[config.mk]
export PLATFORM = ihp-sg13g2
export DESIGN_NAME = pc_trace_table
export DESIGN_NICKNAME = d
export VERILOG_FILES = /design/src/rtl/pc_trace_pkg.sv /design/src/rtl/pc_trace_table.sv
export SDC_FILE = /design/constraint.sdc
export NUM_CORES = 2
export LEC_CHECK = 0
export ABC_AREA = 1
export BUFFER_PORTS_ARGS = -buffer_cell sg13g2_buf_2
export CORE_MARGIN = 17
export CORE_UTILIZATION = 39
export DETAILED_ROUTE_END_ITERATION = 12
export PLACE_DENSITY_LB_ADDON = 0.08
export SYNTH_ARGS = -nofsm -noshare
export SYNTH_HDL_FRONTEND = slang
export SYNTH_SLANG_ARGS = --single-unit
export TNS_END_PERCENT = 1
[constraint.sdc]
create_clock -name clock -period 4.4 [get_ports clock]
set_clock_uncertainty 0.05 [all_clocks]
set_input_delay 1.1 -clock clock [delete_from_list [all_inputs] [get_ports clock]]
set_output_delay 1.1 -clock clock [all_outputs]
set_load 0.1 [all_outputs]
[src/rtl/pc_trace_pkg.sv]
// Shared types and width helpers for the PC trace checker.
package pc_trace_pkg;

  localparam int PC_WIDTH_DEF = 64;

  typedef enum logic [1:0] {
    ST_IDLE = 2'd0,
    ST_RUN  = 2'd1,
    ST_PASS = 2'd2,
    ST_FAIL = 2'd3
  } state_e;

  function automatic int idx_w(input int depth);
    return (depth > 1) ? $clog2(depth) : 1;
  endfunction

  function automatic int len_w(input int depth);
    return idx_w(depth) + 1;
  endfunction

endpackage

[src/rtl/pc_trace_table.sv]
// Expected-PC table: one synchronous write port, one asynchronous read port, not reset.
module pc_trace_table
  import pc_trace_pkg::*;
#(
  parameter int PC_WIDTH = PC_WIDTH_DEF,
  parameter int DEPTH    = 32
) (
  input  logic                    clock,
  input  logic                    we_i,
  input  logic [idx_w(DEPTH)-1:0] waddr_i,
  input  logic [PC_WIDTH-1:0]     wdata_i,
  input  logic [idx_w(DEPTH)-1:0] raddr_i,
  output logic [PC_WIDTH-1:0]     rdata_o
);
  logic [PC_WIDTH-1:0] mem_q [DEPTH];

  always_ff @(posedge clock) begin
    if (we_i) mem_q[waddr_i] <= wdata_i;
  end

  assign rdata_o = mem_q[raddr_i];
endmodule

# After elaboration in Yosys (flattened, before gate mapping)
# Memories as Yosys holds them, arrays and structs flattened.
# Cells that the tools add are included.
[classes]
n_mux = 2
[ops]
columns = ["cell", "count"]
rows = [
  ["two-way mux 1 bit", 2],
]
[word_totals]
reg_bits = 0
ram_bits = 2048
inputBits = 76
n_memories = 1
[memory_table]
columns = ["memory", "words", "word_bits", "rd", "rd_ports_with_merged_regs", "wr", "line_no", "source"]
rows = [
  ["mem_q", 32, 64, 1, 0, 1, "pc_trace_table.sv:15", "logic [PC_WIDTH-1:0] mem_q [DEPTH];"],
]

# Logic depth before layout (Yosys ltp)
[depth]
depth_word = 2
depth_mapped = 13
mapped_depth_nobuf = 9

# Least setup slack after synthesis
# No wires, ideal clock.
[synth_path]
path_type = "input to output"
start = "input raddr_i[2]"
end = "output rdata_o[58]"
arrival_ns = 2.224
path_slack_ns = 1.026
path_stages = 12
path_buffers = 5
path_cell_list = "buf_16 -> inv_8 -> buf_16 -> buf_16 -> buf_16 -> buf_16 -> nand2_2 -> nand3_1 -> nand3_1 -> nand3_1 -> nand3_1 -> nand2_1"
[synth_via]
elab_chain_cells = 1
[synth_lines]
columns = ["element", "line_no", "source"]
rows = [
  ["start, declared", "pc_trace_table.sv:12", "input logic [idx_w(DEPTH)-1:0] raddr_i,"],
  ["memory (32 x 64 bit)", "-", ""],
  ["end, declared", "pc_trace_table.sv:13", "output logic [PC_WIDTH-1:0] rdata_o"],
]
# No other way between the ends.

# Final worst setup path
[layout_path]
start = "input raddr_i[0]"
end = "output rdata_o[15]"
# The elaborated chain is that of the path after synthesis.

==> out/metrics.csv <==
stage,metric,value,unit
synth,synth_seq_area_share,0.491,
final_layout,stdcell_count,15065,
worst_setup_path,cp-end-kind,output pin,
cts,clk_pin_slew,0.02,ns
drt,final_antenna_net_count,0,
sta,finalCritPeriodShare,0.947,
synth,yosysUniqueCellTypes,24,
worst_setup_path,cp.arrival,3.02,ns
sta,drv_fanout,4,
final_layout,utilization,0.426,
worst_setup_path,cp_slowest_stage_delay,0.24,ns
floorplan,initial_core_util,0.393,
worst_setup_path,cp-start-kind,primary input,
place,place_inst,14719,
flow_run,drv_cap,0,
power_and_ir_drop,power.share.clock,0.316,
final_layout,reg_top3,mem_q x2048,
sta,max_slew_margin,0.690,
worst_setup_path,crit_path_cell_trace,"buf_2, buf_4, buf_1, buf_1, buf_1, buf_1, nand3_1, nand3_1, nand3_1, nand3_1, nand2_1, buf_16",
cts,tritoncts,built,
floorplan,die_y,758,um
final_layout,syn2layout_area_growth,8.45,%
power_and_ir_drop,seq_power_share,0.581,
final_layout,nets,15126,
drt,drt_iter0_markers,4005,
sta,setup_tns,0,ns
final_layout,seq_area,100000,um2
worst_setup_path,r2r-end,mem_q[18][17]$_DFFE_PP_,
place,dp_hpwl,389000,um
power_and_ir_drop,power,0.0534,W
power_and_ir_drop,leakage,19700,nW
synth,syn_area,204000,um2
grt,grt_max_degree,9,
worst_setup_path,rrSetupSlack,3.87,ns
cts,clock_latency,0.45,ns
final_layout,drive_gt1_frac,0.102,
grt,grt-ovfl-total,0,
sta,final.min_clock_period,4.17,ns
power_and_ir_drop,switchingPower,0.0105,W
place,io_buffers,139,
final_layout,multi_input_area,71600,um2
drt,vias,86191,
power_and_ir_drop,intPower,0.0429,W
power_and_ir_drop,pwr-share-comb,0.103,
final_layout,top_register,mem_q,
worst_setup_path,critPathMaxFanout,8,
cts,cts_hold_buf,0,
cts,cts_setup_buffers,0,
min_path,holdPathEnd,mem_q[11][28]$_DFFE_PP_,
floorplan,die_area,574000,um2
drt,dr.pass1.iters,5,
grt,grt_pass1_wl,723000,um
cts,cts_max_level,6,
grt,antenna_found_initial,14,
cts,cts_buffers,329,
grt,grt_pass1_vias,88102,
min_path,hp-start,mem_q[11][28]$_DFFE_PP_,
sta,tightest_slew,0.778,ns
drt,wirelength,507000,um
run_status,status,"finished, violations left",
place,gp_congestion,0.510,
run_status,failed_checks,max-fanout violations,
synth,synthCells,11916,
sta,grt_setup_unrepaired,false,
power_and_ir_drop,irDropWorstVdd,15300,uV
worst_setup_path,worstSetupPathType,primary input to output pin,
floorplan,tap_cells,0,
cts,clock_path_buffers,4,
worst_setup_path,required,3.25,ns
power_and_ir_drop,power_density,241,nW/um2
final_layout,fillerInstances,32319,
floorplan,fp.coreArea,520000,um2
drt,post_drt_wl_per_cell,33.6,um
grt,grt_use_total,0.110,
final_layout,largest_register_ffs,2048,
min_path,holdCritPathClass,register to register,
final_layout,final_area,222000,um2
synth,syn_avg_cell_area,17.1,um2
power_and_ir_drop,switching_share,0.196,
synth,yosys_warnings,1,
worst_setup_path,r2r_cells,2,
sta,slew_viol_final,0,
worst_setup_path,cp_slowest_cell,buf_2,
cts,cts.sinks,2048,
place,placedInstanceArea,207000,um2
drt,via_per_inst,5.72,
sta,max_freq,240,MHz
floorplan,fp-row-count,190,
floorplan,die_x,758,um
min_path,whs_path_depth,2,
floorplan,ios,140,
worst_setup_path,reg2reg_from,mem_q[18][17]$_DFFE_PP_,
sta,hold_viol,0,
sta,setup-violations-final,0,
synth,synth-seq-cells,2048,
drt,drc_errors,0,
cts,root_buffer,buf_16,
## worst max path at each step
stage	from	to	slack, ns	cells past startpoint
finish	raddr_i[0]	rdata_o[15]	0.23	12
global route	raddr_i[0]	rdata_o[5]	0.009	12
CTS	raddr_i[0]	rdata_o[63]	0.09	13
detailed placement	raddr_i[0]	rdata_o[63]	0.1	13
global placement	raddr_i[2]	rdata_o[42]	0.07	15
floorplan	raddr_i[2]	rdata_o[58]	1.03	12
## synthesized netlist by cell type (all sizes together)
cell	n	area [um2]
a21oi	201	1890
buf	1136	29900
dfrbpq	2048	100000
inv	441	2500
nand2	3804	30600
nand2b	463	4200
nand3	1404	12700
nand3b	121	1540
nor2	143	1040
nor2b	18	163
nor3	14	185
o21ai	2122	19300
tiehi	1	7.26
## routing by layer
| layer | global-route usage | share of wire | routed length [um] | vias to the layer above |
|---|---|---|---|---|
| Metal3 | 0.191 | 0.47 | 240000 | 1135 |
| Metal2 | 0.252 | 0.51 | 258000 | 40252 |
| Metal4 | 0.000677 | 0.017 | 8580 | 19 |
| Metal5 | 0 | 0.00058 | 292 | - |
| Metal1 | - | - | - | 44785 |
## placed cells by master (no fill, tap or decap)
cell | synthesis | layout
nand2_1 | 2979 | 2977
o21ai_1 | 2122 | 2122
dfrbpq_1 | 2048 | 2048
tiehi | 1 | 2048
buf_1 | 192 | 1542
nand3_1 | 1404 | 1404
nand2_2 | 825 | 827
nand2b_1 | 463 | 463
inv_1 | 430 | 430
buf_16 | 398 | 394
buf_2 | 31 | 231
a21oi_1 | 189 | 189
nor2_1 | 143 | 143
nand3b_1 | 121 | 121
buf_4 | 223 | 31
buf_8 | 292 | 23
nor2b_1 | 18 | 18
antennanp | 0 | 17
a21oi_2 | 12 | 12
nor3_2 | 8 | 8
nor3_1 | 6 | 6
inv_8 | 4 | 4
inv_2 | 4 | 4
inv_4 | 2 | 2
inv_16 | 1 | 1
## cell families (layout without fill, tap and decap cells)
| family | Yosys count | in the layout | share of synthesized area |
|---|---|---|---|
| and+or+nand+nor | 5967 | 5967 | 0.247 |
| DFF | 2048 | 2048 | 0.491 |
| buffers and inverters | 1577 | 2662 | 0.158 |
| other | 1 | 2065 | 0.0000355 |
| AOI/OAI and AO/OA | 2323 | 2323 | 0.103 |
## through the flow
step                      setup slack, ns  hold slack (ns)
after detailed placement            0.100            0.228
after global placement             0.0702            0.225
after CTS                          0.0910            0.237
final                               0.231            0.232
after global routing              0.00866            0.245
after floorplan                      1.03            0.214
## final cells by class
class | count | area share
Tie cell | 2048 | 0.0671
Antenna cell | 17 | 0.000418
Inverter | 441 | 0.0113
Sequential cell | 2048 | 0.453
Multi-Input combinational cell | 8290 | 0.323
Clock buffer | 329 | 0.0674
Timing Repair Buffer | 1892 | 0.0778
## repair_timing
item                                    in CTS  in global routing
endpoints found under the setup margin       0                  2
gates resized for setup                      0                  2
hold endpoints to repair                     0                  0
## power groups by stage
stage | Combinational [W] | Sequential (W) | Clock (W)
CTS | 0.00551 | 0.0310 | 0.0170
detailed placement | 0.00548 | 0.0312 | 0
floorplan | 0.00442 | 0.0308 | 0
global placement | 0.00541 | 0.0312 | 0
finish | 0.00553 | 0.0310 | 0.0169
global route | 0.00623 | 0.0313 | 0.0177
## worst max-delay path: cells and delay by family
kind,cells,cell delay (ns)
simple gates,5,0.49
buf+inv,7,1.43
No activity file was read; power rests on OpenSTA's default activity.
